--- src/rtl/lcd_pkg.sv ---
// Shared types and constants for the HD44780-style LCD controller.
// Defining LCD_INIT_EN adds the power-up init command table.
package lcd_pkg;

  typedef enum logic [2:0] {
    POWERUP,
    INIT,
    IDLE,
    SETUP,
    PULSE,
    HOLD,
    EXEC
  } lcd_state_e;

  localparam int REG_ON_BIT = 31;
  localparam int REG_RS_BIT = 9;

  localparam logic [7:0] CMD_CLEAR = 8'h01;
  localparam logic [7:0] CMD_HOME  = 8'h02;

`ifdef LCD_INIT_EN
  localparam int INIT_LEN = 4;

  function automatic logic [7:0] init_cmd(input logic [2:0] idx);
    case (idx)
      3'd0:    return 8'h38;
      3'd1:    return 8'h0C;
      3'd2:    return 8'h01;
      default: return 8'h06;
    endcase
  endfunction
`endif

  function automatic int max_int(input int a, input int b);
    return (a > b) ? a : b;
  endfunction

  // Clear (0x01) and home (0x02/0x03) are the slow instructions on the panel.
  function automatic logic is_long_cmd(input logic rs, input logic [7:0] data);
    return !rs && ((data == CMD_CLEAR) || (data[7:1] == CMD_HOME[7:1]));
  endfunction

endpackage

--- src/rtl/lcd_delay_cnt.sv ---
// Loadable down-counter shared by every timed state of the LCD controller;
// a state loaded with N-1 lasts exactly N cycles.
module lcd_delay_cnt #(
  parameter int W = 8
) (
  input  logic         i_clk,
  input  logic         i_reset,
  input  logic         i_load,
  input  logic [W-1:0] i_load_val,
  output logic         o_done
);

  logic [W-1:0] cnt_q;
  logic [W-1:0] cnt_d;

  always_comb begin
    cnt_d = cnt_q;
    if (i_load) begin
      cnt_d = i_load_val;
    end else if (cnt_q != '0) begin
      cnt_d = cnt_q - W'(1);
    end
  end

  always_ff @(posedge i_clk) begin
    if (i_reset) begin
      cnt_q <= '0;
    end else begin
      cnt_q <= cnt_d;
    end
  end

  assign o_done = (cnt_q == '0);

endmodule

--- src/rtl/lcd_ctrl.sv ---
// LSU-facing HD44780 write controller with a one-deep pending buffer.
// Define LCD_INIT_EN to run the power-up wait and init sequence after reset.
module lcd_ctrl
  import lcd_pkg::*;
#(
  parameter int SETUP_CYC     = 2,
  parameter int EN_HIGH_CYC   = 12,
  parameter int HOLD_CYC      = 2,
  parameter int EXEC_CYC      = 2000,
  parameter int LONG_EXEC_CYC = 82000,
  parameter int POWERUP_CYC   = 750000
) (
  input  logic        i_clk,
  input  logic        i_reset,
  input  logic        i_wr,
  input  logic [31:0] i_lcd_reg,
  input  logic        i_ovf_clr,
  output logic [7:0]  o_lcd_data,
  output logic        o_lcd_rs,
  output logic        o_lcd_rw,
  output logic        o_lcd_en,
  output logic        o_lcd_on,
  output logic        o_busy,
  output logic        o_ovf
);

  localparam int MAX_CYC = max_int(max_int(max_int(SETUP_CYC, EN_HIGH_CYC),
                                           max_int(HOLD_CYC, EXEC_CYC)),
                                   max_int(LONG_EXEC_CYC, POWERUP_CYC));
  localparam int CNT_W = $clog2(MAX_CYC + 1);

  lcd_state_e       state_q, state_d;
  logic [7:0]       data_q, data_d;
  logic             rs_q, rs_d;
  logic             en_q, en_d;
  logic             on_q, on_d;
  logic             ovf_q, ovf_d;
  logic             pend_vld_q, pend_vld_d;
  logic [7:0]       pend_data_q, pend_data_d;
  logic             pend_rs_q, pend_rs_d;
  logic             issue_pend;
  logic             init_more;
  logic             cnt_load;
  logic [CNT_W-1:0] cnt_val;
  logic             cnt_done;
  logic             unused_reg_bits;

  wire        wr_rs   = i_lcd_reg[REG_RS_BIT];
  wire [7:0]  wr_data = i_lcd_reg[7:0];

  assign unused_reg_bits = ^{i_lcd_reg[30:10], i_lcd_reg[8]};

`ifdef LCD_INIT_EN
  localparam lcd_state_e RST_STATE = POWERUP;
  logic [2:0] init_idx_q, init_idx_d;
  logic       pwr_arm_q, pwr_arm_d;

  assign init_more = (init_idx_q < 3'(INIT_LEN));
  // The counter resets to zero, so POWERUP spends its first cycle arming it.
  assign cnt_load  = (state_d != state_q) || ((state_q == POWERUP) && !pwr_arm_q);
`else
  localparam lcd_state_e RST_STATE = IDLE;

  assign init_more = 1'b0;
  assign cnt_load  = (state_d != state_q);
`endif

  always_comb begin
    state_d     = state_q;
    data_d      = data_q;
    rs_d        = rs_q;
    pend_vld_d  = pend_vld_q;
    pend_data_d = pend_data_q;
    pend_rs_d   = pend_rs_q;
    ovf_d       = ovf_q & ~i_ovf_clr;
    on_d        = i_wr ? i_lcd_reg[REG_ON_BIT] : on_q;
    issue_pend  = 1'b0;
`ifdef LCD_INIT_EN
    init_idx_d  = init_idx_q;
    pwr_arm_d   = pwr_arm_q;
`endif

    case (state_q)
      IDLE: begin
        if (pend_vld_q) begin
          state_d    = SETUP;
          data_d     = pend_data_q;
          rs_d       = pend_rs_q;
          issue_pend = 1'b1;
        end else if (i_wr) begin
          state_d = SETUP;
          data_d  = wr_data;
          rs_d    = wr_rs;
        end
      end
      SETUP: if (cnt_done) state_d = PULSE;
      PULSE: if (cnt_done) state_d = HOLD;
      HOLD:  if (cnt_done) state_d = EXEC;
      EXEC: begin
        if (cnt_done) begin
          if (init_more) begin
            state_d = INIT;
          end else if (pend_vld_q) begin
            state_d    = SETUP;
            data_d     = pend_data_q;
            rs_d       = pend_rs_q;
            issue_pend = 1'b1;
          end else begin
            state_d = IDLE;
          end
        end
      end
`ifdef LCD_INIT_EN
      POWERUP: begin
        pwr_arm_d = 1'b1;
        if (pwr_arm_q && cnt_done) state_d = INIT;
      end
      INIT: begin
        state_d    = SETUP;
        data_d     = init_cmd(init_idx_q);
        rs_d       = 1'b0;
        init_idx_d = init_idx_q + 3'd1;
      end
`endif
      default: state_d = IDLE;
    endcase

    // A buffer being issued this cycle is free for the incoming write.
    if (i_wr && !((state_q == IDLE) && !pend_vld_q)) begin
      if (!pend_vld_q || issue_pend) begin
        pend_vld_d  = 1'b1;
        pend_data_d = wr_data;
        pend_rs_d   = wr_rs;
      end else begin
        ovf_d = 1'b1;
      end
    end else if (issue_pend) begin
      pend_vld_d = 1'b0;
    end

    en_d = (state_d == PULSE);
  end

  always_comb begin
    cnt_val = '0;
    case (state_d)
      SETUP:   cnt_val = CNT_W'(SETUP_CYC - 1);
      PULSE:   cnt_val = CNT_W'(EN_HIGH_CYC - 1);
      HOLD:    cnt_val = CNT_W'(HOLD_CYC - 1);
      EXEC:    cnt_val = is_long_cmd(rs_q, data_q) ? CNT_W'(LONG_EXEC_CYC - 1)
                                                   : CNT_W'(EXEC_CYC - 1);
      POWERUP: cnt_val = CNT_W'(POWERUP_CYC - 1);
      default: cnt_val = '0;
    endcase
  end

  lcd_delay_cnt #(.W(CNT_W)) u_delay (
    .i_clk      (i_clk),
    .i_reset    (i_reset),
    .i_load     (cnt_load),
    .i_load_val (cnt_val),
    .o_done     (cnt_done)
  );

  always_ff @(posedge i_clk) begin
    if (i_reset) begin
      state_q     <= RST_STATE;
      data_q      <= '0;
      rs_q        <= 1'b0;
      en_q        <= 1'b0;
      on_q        <= 1'b0;
      ovf_q       <= 1'b0;
      pend_vld_q  <= 1'b0;
      pend_data_q <= '0;
      pend_rs_q   <= 1'b0;
`ifdef LCD_INIT_EN
      init_idx_q  <= '0;
      pwr_arm_q   <= 1'b0;
`endif
    end else begin
      state_q     <= state_d;
      data_q      <= data_d;
      rs_q        <= rs_d;
      en_q        <= en_d;
      on_q        <= on_d;
      ovf_q       <= ovf_d;
      pend_vld_q  <= pend_vld_d;
      pend_data_q <= pend_data_d;
      pend_rs_q   <= pend_rs_d;
`ifdef LCD_INIT_EN
      init_idx_q  <= init_idx_d;
      pwr_arm_q   <= pwr_arm_d;
`endif
    end
  end

  assign o_lcd_data = data_q;
  assign o_lcd_rs   = rs_q;
  assign o_lcd_rw   = 1'b0;
  assign o_lcd_en   = en_q;
  assign o_lcd_on   = on_q;
  assign o_ovf      = ovf_q;
  assign o_busy     = (state_q != IDLE) || pend_vld_q;

endmodule

--- config.mk ---
export PLATFORM = asap7
export DESIGN_NAME = lcd_ctrl
export DESIGN_NICKNAME = d
export VERILOG_FILES = /design/src/rtl/lcd_pkg.sv /design/src/rtl/lcd_delay_cnt.sv /design/src/rtl/lcd_ctrl.sv
export SDC_FILE = /design/constraint.sdc
export NUM_CORES = 1
export LEC_CHECK = 0
export BUFFER_PORTS_ARGS = -buffer_cell BUFx3_ASAP7_75t_R
export CAP_MARGIN = 15
export CORE_MARGIN = 1
export CORE_UTILIZATION = 57
export CORNER = TC
export DETAILED_ROUTE_END_ITERATION = 7
export GPL_TIMING_DRIVEN = 0
export PLACE_DENSITY_LB_ADDON = 0.3
export SYNTH_ARGS = -nofsm -noshare
export SYNTH_HDL_FRONTEND = slang
export SYNTH_SLANG_ARGS = --single-unit
--- constraint.sdc ---
# times in ps, capacitances in fF
create_clock -name i_clk -period 340 [get_ports i_clk]
set_input_delay 17 -clock i_clk [delete_from_list [all_inputs] [get_ports i_clk]]
set_output_delay 17 -clock i_clk [all_outputs]
set_load 5 [all_outputs]
; Word level (Yosys, flattened, before mapping)
; Cells that the tools add are included.
[classes]
n_div = 0
mul = 0
magnitude_cmp = 0
n_addsub = 1
mux = 30
reduce_logical = 19
eq_ne = 17
n_bitwise = 2
shift = 0
[ops]
columns = operator, n
row1 = 20-bit case mux with 4 select lines, 1
row2 = 20-bit two-way mux, 2
row3 = 8-bit two-way mux, 4
row4 = 20-bit logical NOT, 1
row5 = 20-bit nonzero test, 1
row6 = "20-bit by 1-bit subtractor with 20-bit output, second input constant", 1
row7 = "3-bit equality test, second input constant", 6
row8 = 3-bit two-way mux, 6
row9 = 17-bit two-way mux, 1
row10 = 8-bit case mux with 2 select lines, 1
row11 = 3-bit case mux with 5 select lines, 1
row12 = 1-bit two-way mux, 12
row13 = "3-bit by 2-bit equality test with 1-bit output, second input constant", 3
row14 = "8-bit by 1-bit equality test with 1-bit output, second input constant", 1
row15 = "7-bit by 1-bit equality test with 1-bit output, second input constant", 1
row16 = 2-bit nonzero test, 3
row17 = "2-bit != test, second input constant", 2
row18 = 1-bit case mux with 2 select lines, 2
row19 = 2-bit AND reduction, 2
row20 = 4-bit AND reduction, 1
row21 = 1-bit logical AND, 3
row22 = 1-bit logical NOT, 3
row23 = 3-bit logical NOT, 1
row24 = 1-bit logical OR, 3
row25 = 7 further kinds, 7
[totals]
rom_bits = 0
output_inout_bits = 14
ram_bits = 0
latchBits = 0
memories = 0
register_bits = 45
word_cells = 79

; Logic depth before layout (Yosys ltp)
; Gate-level depths: netlist of run 1.
[depth]
word_depth = 7
ltp_mapped = 7
ltp_nobuf = 5

; Hierarchy
; A second synthesis of run 1 with hierarchy kept.
[hier_totals]
hier_cells = 279
hier_area_um2 = 37.369
[modules_own_cells]
columns = module, area_each_um2, seq_area_each_um2, cells_per_inst, instances
row1 = lcd_ctrl, 19.318, 7.290, 154, 1
row2 = lcd_delay_cnt, 18.050, 5.832, 125, 1

; Least setup slack after synthesis of run 1
; Ideal clock, no wire load.
[synth_path]
path_kind = reg-to-reg
from = register u_delay.cnt_q[17]
to = register pend_data_q[0]
synth_period_minus_slack_ps = 300.3
arrival_ps = 280.1
setup_ps = 20.2
path_stages_with_launch = 8
setup_slack_ps = 39.7
path_buffers = 2
cell_sequence = DFFHQNx1 > AND4x1 > BUFx6f > AND5x1 > AO221x1 > BUFx6f > AO21x1 > OA211x2
[synth_between]
elab_chain_len = 5
[synth_rtl]
columns = item, line
row1 = from (decl), lcd_delay_cnt.sv:13  ; logic [W-1:0] cnt_q;
row2 = from (signal assigned), lcd_delay_cnt.sv:29  ; cnt_q <= cnt_d;
row3 = 20-bit logical NOT, lcd_delay_cnt.sv:33  ; assign o_done = (cnt_q == '0);
row4 = 1-bit two-way mux, lcd_ctrl.sv:100  ; if (cnt_done) begin
row5 = 1-bit case mux with 2 select lines, lcd_ctrl.sv:83  ; case (state_q)
row6 = 1-bit logical OR, lcd_ctrl.sv:130  ; if (!pend_vld_q || issue_pend) begin
row7 = 2-bit AND reduction (no source line), -
row8 = to (signal assigned), lcd_ctrl.sv:188  ; pend_data_q <= pend_data_d;
row9 = to (decl), lcd_ctrl.sv:39  ; logic [7:0] pend_data_q, pend_data_d;
; Every way passes these cells.
; A chain may end at the register's enable or synchronous reset.

; Worst setup path after layout of run 1
[layout_path]
from = register u_delay.cnt_q[17]
to = register pend_data_q[3]
; Same word-level chain as after synthesis.

==> results.yml, run 1 <==
outcome:
  outcome: "completed"
floorplanning:
  die_h_um: 10.2
  dieArea_um2: 104
  rows: 30
  num_io_pins: 50
  core_area_um2: 66.0
  die_w_um: 10.2
  initial_core_util: 0.580
grt:
  m2_usage: 0.213
  grt_util_m3: 0.167
  grt_util_m4: 0.0246
  grt_pass1_wl_um: 1130
  grt_use_total: 0.0873
  grt-ovfl-total: 0
  top_usage_layer: "M2"
  grt_max_degree: 13
  grt_pass1_vias: 2517
routing:
  dr.pass1.iters: 3
  drt_wl_total_um: 708
  avgRoutedWirePerCell_um: 1.72
  route.m4.wl_um: 83
  antenna_left: 0
  via_count: 2835
  wl_m2_um: 270
  wl_m3_um: 338
  viasPerCell: 6.88
  drc_errors: 0
  drtIter0Drc: 68
yosys:
  ys_async_sr_fraction: 0
  avgSynthCellArea_um2: 0.126
  synth_seq_cells: 45
  synth_fp_nets: 339
  syn-instance-count: 303
  ys_warn_count: 1
  synthTopCellsByArea: "DFFHQNx1 (34%), OA211x2 (7.0%), AO21x1 (6.9%), INVx1 (5.0%), AOI211x1 (4.6%)"
  synth_top_cell_by_area: "DFFHQNx1"
  ys.flop_type: "DFFHQNx1"
  synth.cell_area_um2: 38.3
  yosysSeqAreaShare: 0.343
  yosysUniqueCellTypes: 34
  synth_top_cell_area_share: 0.343
sta:
  timing.final.crit_share: 0.941
  hold_viol: 0
  fin_skew_ps: 5.69
  fin_crit_ps: 320
  finalMaxSlewViolations: 0
  fmax_mhz: 3120
  finalSetupViolCount: 0
  tns_ps: 0
  slew_headroom: 0.720
  worst_pin_slew_ps: 89.5
  rsz0062_at_grt: "no"
finish:
  insertedDiodeCount: 0
  drive_gt1_frac: 0.384
  final_cells: 412
  syn2layout_area_growth_pct: 15.0
  nets: 388
setup_path:
  r2r-start: "u_delay.cnt_q[17]$_SDFFE_PP0P_"
  slowest_stage: "DFFHQNx1"
  critPathKind: "reg2reg"
  critPathMaxStageDelay_ps: 75
  crit_arrival_ps: 364
  cp_common_cell: "BUFx6f"
  crit_chain: "AND4x1 -> BUFx6f -> AND5x1 -> AO221x1 -> BUFx6f -> AO21x1 -> OA211x2"
  worstSetupStartpoint: "u_delay.cnt_q[17]$_SDFFE_PP0P_"
  cp.required_ps: 384
  crit_fanout: 10
  start_kind: "flop"
  endpoint_kind: "flop"
clock_network:
  cts_made_buffers: 5
  hold_buffers: 14
  h-tree-depth: 2
  cts.path.max_buffers: 2
  cts.sinks: 45
  clock_latency_ps: 56
  root_buffer: "BUFx2"
  cts_resized: 0
  postCtsSetupBuffers: 0
  cts_tree: "done"
  path_clk_slew_ps: 39
pwr:
  leakagePower_nw: 37.3
  p_comb_frac: 0.657
  pwr-share-clk: 0.064
  p_int_uw: 641
  swShare: 0.421
  p_seq_frac: 0.279
  switching_power_uw: 466
  cellPowerDensity_nw_per_um2: 25200
  peakVddDrop_mv: 4.81
worst_hold_path:
  min_from: "i_lcd_reg[1]"
  hold_path_class: "in2reg"
place:
  dp_hpwl_um: 524
  dp.cells: 389
  port-buffer-count: 26
  place_congestion: 0.591
job:
  maxCapViolCount: 0
-- flip-flops by register name, indices dropped and copies added, names as in the netlist --
register	flops
o_lcd_rs	1
o_lcd_en	1
o_lcd_data	8
state_q	3
o_ovf	1
u_delay.cnt_q	20
pend_data_q	8
pend_vld_q	1
o_lcd_on	1
pend_rs_q	1
-- power by group through the flow --
stage / Sequential (mW) / Combinational (mW) / Clock, mW
after detailed placement: 0.317 / 0.721 / 0
after global placement: 0.316 / 0.715 / 0
final: 0.309 / 0.728 / 0.0707
after floorplan: 0.312 / 0.631 / 0
after global routing: 0.313 / 0.757 / 0.0756
after CTS: 0.309 / 0.726 / 0.0720
-- layer usage --
layer / up-vias / share of wire
M1: 1167 / -
M2: 1480 / 0.38
M3: 167 / 0.48
M4: 21 / 0.12
M5: 0 / 0.024
M6: 0 / 0
M7: - / 0
-- layout by cell type, fill, tap and decap left out, types with 4 or more instances in the layout --
| cell | count |
|---|---|
| AND2x2 | 17 |
| AND3x1 | 16 |
| AND4x1 | 10 |
| AND5x1 | 5 |
| AO21x1 | 30 |
| AOI211x1 | 10 |
| AOI21x1 | 15 |
| BUFx2 | 33 |
| BUFx3 | 27 |
| BUFx6f | 4 |
| DFFHQNx1 | 45 |
| INVx1 | 44 |
| NAND2x1 | 16 |
| NOR2x1 | 5 |
| OA211x2 | 23 |
| OA21x2 | 11 |
| OAI22x1 | 5 |
| OR4x1 | 4 |
| XOR2x2 | 5 |
-- critical path: cells and delay by family, from the launching register on --
family                 cells  cell delay, ps
AO/OA/AOI/OAI              3              92
AND/OR/NAND/NOR            2              90
flip-flops                 1              75
buffers and inverters      2              50
-- logic make-up after synthesis --
| logic type | synth area share |
|---|---|
| AOI/OAI and AO/OA | 0.318 |
| buffers and inverters | 0.0887 |
| DFF | 0.343 |
| other | 0.00114 |
| and+or+nand+nor | 0.216 |
| xor gates and xnor gates | 0.0335 |
-- cell usage after synthesis, drive strengths merged, types with 10 or more instances --
cell and number:
AOI211 10, AND3 16, OA21 11, DFFHQN 45, AND4 12, INV 44
AOI21 15, AND2 17, AO21 31, OA211 23, NAND2 16, BUF 16
-- area by class of cell --
cell class              count  area [um2]
fillers                   352        22.0
plain buffers              16        1.47
tie cells                   1      0.0437
repair buffers             42        3.44
inverters                  44        1.92
well taps                  60        1.75
multi-input cells         197        21.7
clock buffers               7       0.554
flip-flops and latches     45        13.1
-- path summary, 6_finish.rpt --
check | to | slack, ps | cells after the start
setup reg to reg | pend_data_q[3]$_SDFFE_PP0P_ | 20 | 7
hold reg to reg | u_delay.cnt_q[19]$_SDFFE_PP0P_ | 54 | 1
hold / removal | pend_data_q[1]$_SDFFE_PP0P_ | 3 | 3
setup / recovery | pend_data_q[3]$_SDFFE_PP0P_ | 20 | 7
-- stage by stage --
stage / hold slack (ps) / setup WS [ps] / cell area [um2] / utilization / power, mW
global placement: 36.7 / 25.7 / 42.3 / 0.641 / 1.03
floorplan: 12.7 / 39.7 / 38.3 / - / 0.943
detailed placement: 36.5 / 24.5 / 42.3 / 0.641 / 1.04
finish: 3.49 / 20.0 / 44.0 / 0.667 / 1.11
CTS: 1.24 / 20.8 / 43.9 / 0.664 / 1.11
global route: 0.123 / 9.39 / 44.0 / 0.667 / 1.15
Power figures use the tool's default switching activity.
==> inputs of run 2 (changes only) <==
CORE_UTILIZATION = 55   (was 57)
==> run 2 against run 1 <==
Net effect: power is 0.16% higher; sequential power hardly changed; largest cell class unchanged; sequential share of layout area barely moved; critical path type unchanged; largest power group unchanged; combinational power hardly changed; clock power increased by 0.8%.
==> results.yml, run 2 (synthesis gave the netlist of run 1 again) <==
outcome:
  outcome: "completed"
routing:
  drt_wl_total_um: 711
  viasPerCell: 6.89
  dr.pass1.iters: 3
  via_count: 2832
  antenna_left: 0
  drc_errors: 0
  avgRoutedWirePerCell_um: 1.73
  drtIter0Drc: 77
setup_path:
  cp.required_ps: 384
  critPathKind: "reg2reg"
  r2r_setup_slack_ps: 18
  start_kind: "flop"
  crit_arrival_ps: 366
  endpoint_kind: "flop"
  worstReg2RegEnd: "pend_data_q[2]$_SDFFE_PP0P_"
  crit_fanout: 10
  rr_worst_depth: 7
  r2r-start: "u_delay.cnt_q[17]$_SDFFE_PP0P_"
clock_network:
  cts_resized: 0
  root_buffer: "BUFx2"
  cts_made_buffers: 5
  clock_latency_ps: 55
  cts.sinks: 45
  postCtsSetupBuffers: 0
  h-tree-depth: 2
  path_clk_slew_ps: 37
  cts_tree: "done"
  hold_buffers: 14
  cts.path.max_buffers: 2
job:
  maxCapViolCount: 0
floorplanning:
  dieArea_um2: 107
  initial_core_util: 0.568
  die_w_um: 10.3
  rows: 30
  num_io_pins: 50
  die_h_um: 10.3
  core_area_um2: 67.4
finish:
  layout_common_cells: "DFFHQNx1 (45), INVx1 (44), BUFx2 (32), AO21x1 (30), BUFx3 (27)"
  fill_cells: 374
  largest_reg_flops: 20
  drive_gt1_frac: 0.382
  nets: 387
  top_register: "u_delay.cnt_q"
  final_common_cell: "DFFHQNx1"
  final_cells: 411
  insertedDiodeCount: 0
  syn2layout_area_growth_pct: 14.8
grt:
  grt_pass1_wl_um: 1170
  grt_pass1_vias: 2591
  grt_use_total: 0.0827
  grt-ovfl-total: 0
  grt_util_m4: 0.0232
  m2_usage: 0.211
  grt_max_degree: 13
  top_usage_layer: "M2"
  grt_util_m3: 0.151
sta:
  finalSetupViolCount: 0
  slew_headroom: 0.718
  rsz0062_at_grt: "no"
  finalMaxSlewViolations: 0
  fmax_mhz: 3110
  tns_ps: 0
  worst_pin_slew_ps: 90.2
  fin_crit_ps: 322
  timing.final.crit_share: 0.946
  fin_skew_ps: 5.86
  hold_viol: 0
pwr:
  p_int_uw: 641
  swShare: 0.422
  leakagePower_nw: 37.2
  switching_power_uw: 468
  pwr-share-clk: 0.064
  peakVddDrop_mv: 5.35
  cellPowerDensity_nw_per_um2: 25200
  p_comb_frac: 0.657
  p_seq_frac: 0.279
worst_hold_path:
  whs_path_depth: 3
  hold-path-endpoint: "state_q[1]$_SDFF_PP1_"
  hold_path_class: "in2reg"
  min_from: "i_reset"
place:
  port-buffer-count: 26
  dp.cells: 389
  place_congestion: 0.562
  dp_hpwl_um: 521
run 2: cell types whose count changed in the layout (fill, tap and decap cells not counted):
cell and delta:
BUFx2 -1
run 2: stage by stage:
| step | worst slack, ps | cell area [um2] | hold slack, ps | power (mW) | utilization |
|---|---|---|---|---|---|
| 6_report | 18.2 | 44.0 | 3.20 | 1.11 | 0.653 |
| 5_1_grt | 10.2 | 44.0 | 0.293 | 1.15 | 0.653 |
| 4_1_cts | 19.7 | 43.9 | 2.54 | 1.11 | 0.652 |
| 3_5_place_dp | 22.6 | 42.3 | 37.4 | 1.04 | 0.628 |
| 3_3_place_gp | 25.5 | 42.3 | 36.9 | 1.03 | 0.628 |
| 2_1_floorplan | 39.7 | 38.3 | 12.7 | 0.943 | - |
run 2: worst max path at each step:
stage | depth (start not counted) | slack, ps | startpoint | endpoint
after floorplan | 7 | 40 | u_delay.cnt_q[17]$_SDFFE_PP0P_ | pend_data_q[0]$_SDFFE_PP0P_
after global placement | 7 | 25 | u_delay.cnt_q[17]$_SDFFE_PP0P_ | pend_data_q[3]$_SDFFE_PP0P_
after detailed placement | 7 | 23 | u_delay.cnt_q[17]$_SDFFE_PP0P_ | pend_data_q[2]$_SDFFE_PP0P_
after CTS | 7 | 20 | u_delay.cnt_q[17]$_SDFFE_PP0P_ | pend_data_q[2]$_SDFFE_PP0P_
after global routing | 7 | 10 | u_delay.cnt_q[17]$_SDFFE_PP0P_ | pend_data_q[2]$_SDFFE_PP0P_
final | 7 | 18 | u_delay.cnt_q[17]$_SDFFE_PP0P_ | pend_data_q[2]$_SDFFE_PP0P_
run 2: layout make-up:
type                            instances  area, um2  area share
Timing Repair Buffer                   41       3.37      0.0766
Clock buffer                            7      0.554      0.0126
Inverter                               44       1.92      0.0438
Sequential cell                        45       13.1       0.299
Buffer                                 16       1.47      0.0335
Tie cell                                1     0.0437    0.000995
Multi-Input combinational cell        197       21.7       0.494
Tap cell                               60       1.75      0.0398
run 2: critical path, cell delays in order (launching register included):
cell      delay (ps)
DFFHQNx1          75
AND4x1            41
BUFx6f            23
AND5x1            50
AO221x1           46
BUFx6f            28
AO21x1            20
OA211x2           26
run 2: per-layer routing:
layer,vias up,share of wire,wire length [um]
M2,1498,0.43,308
M3,153,0.44,315
M6,0,0,0
M7,-,0,0
M1,1165,-,-
M5,0,0.024,17
M4,16,0.098,70
run 2: power by group through the flow:
stage | registers, mW | logic (mW) | clock network [mW]
detailed placement | 0.318 | 0.720 | 0
floorplan | 0.312 | 0.631 | 0
global route | 0.314 | 0.757 | 0.0755
finish | 0.309 | 0.729 | 0.0713
global placement | 0.317 | 0.716 | 0
CTS | 0.309 | 0.725 | 0.0716
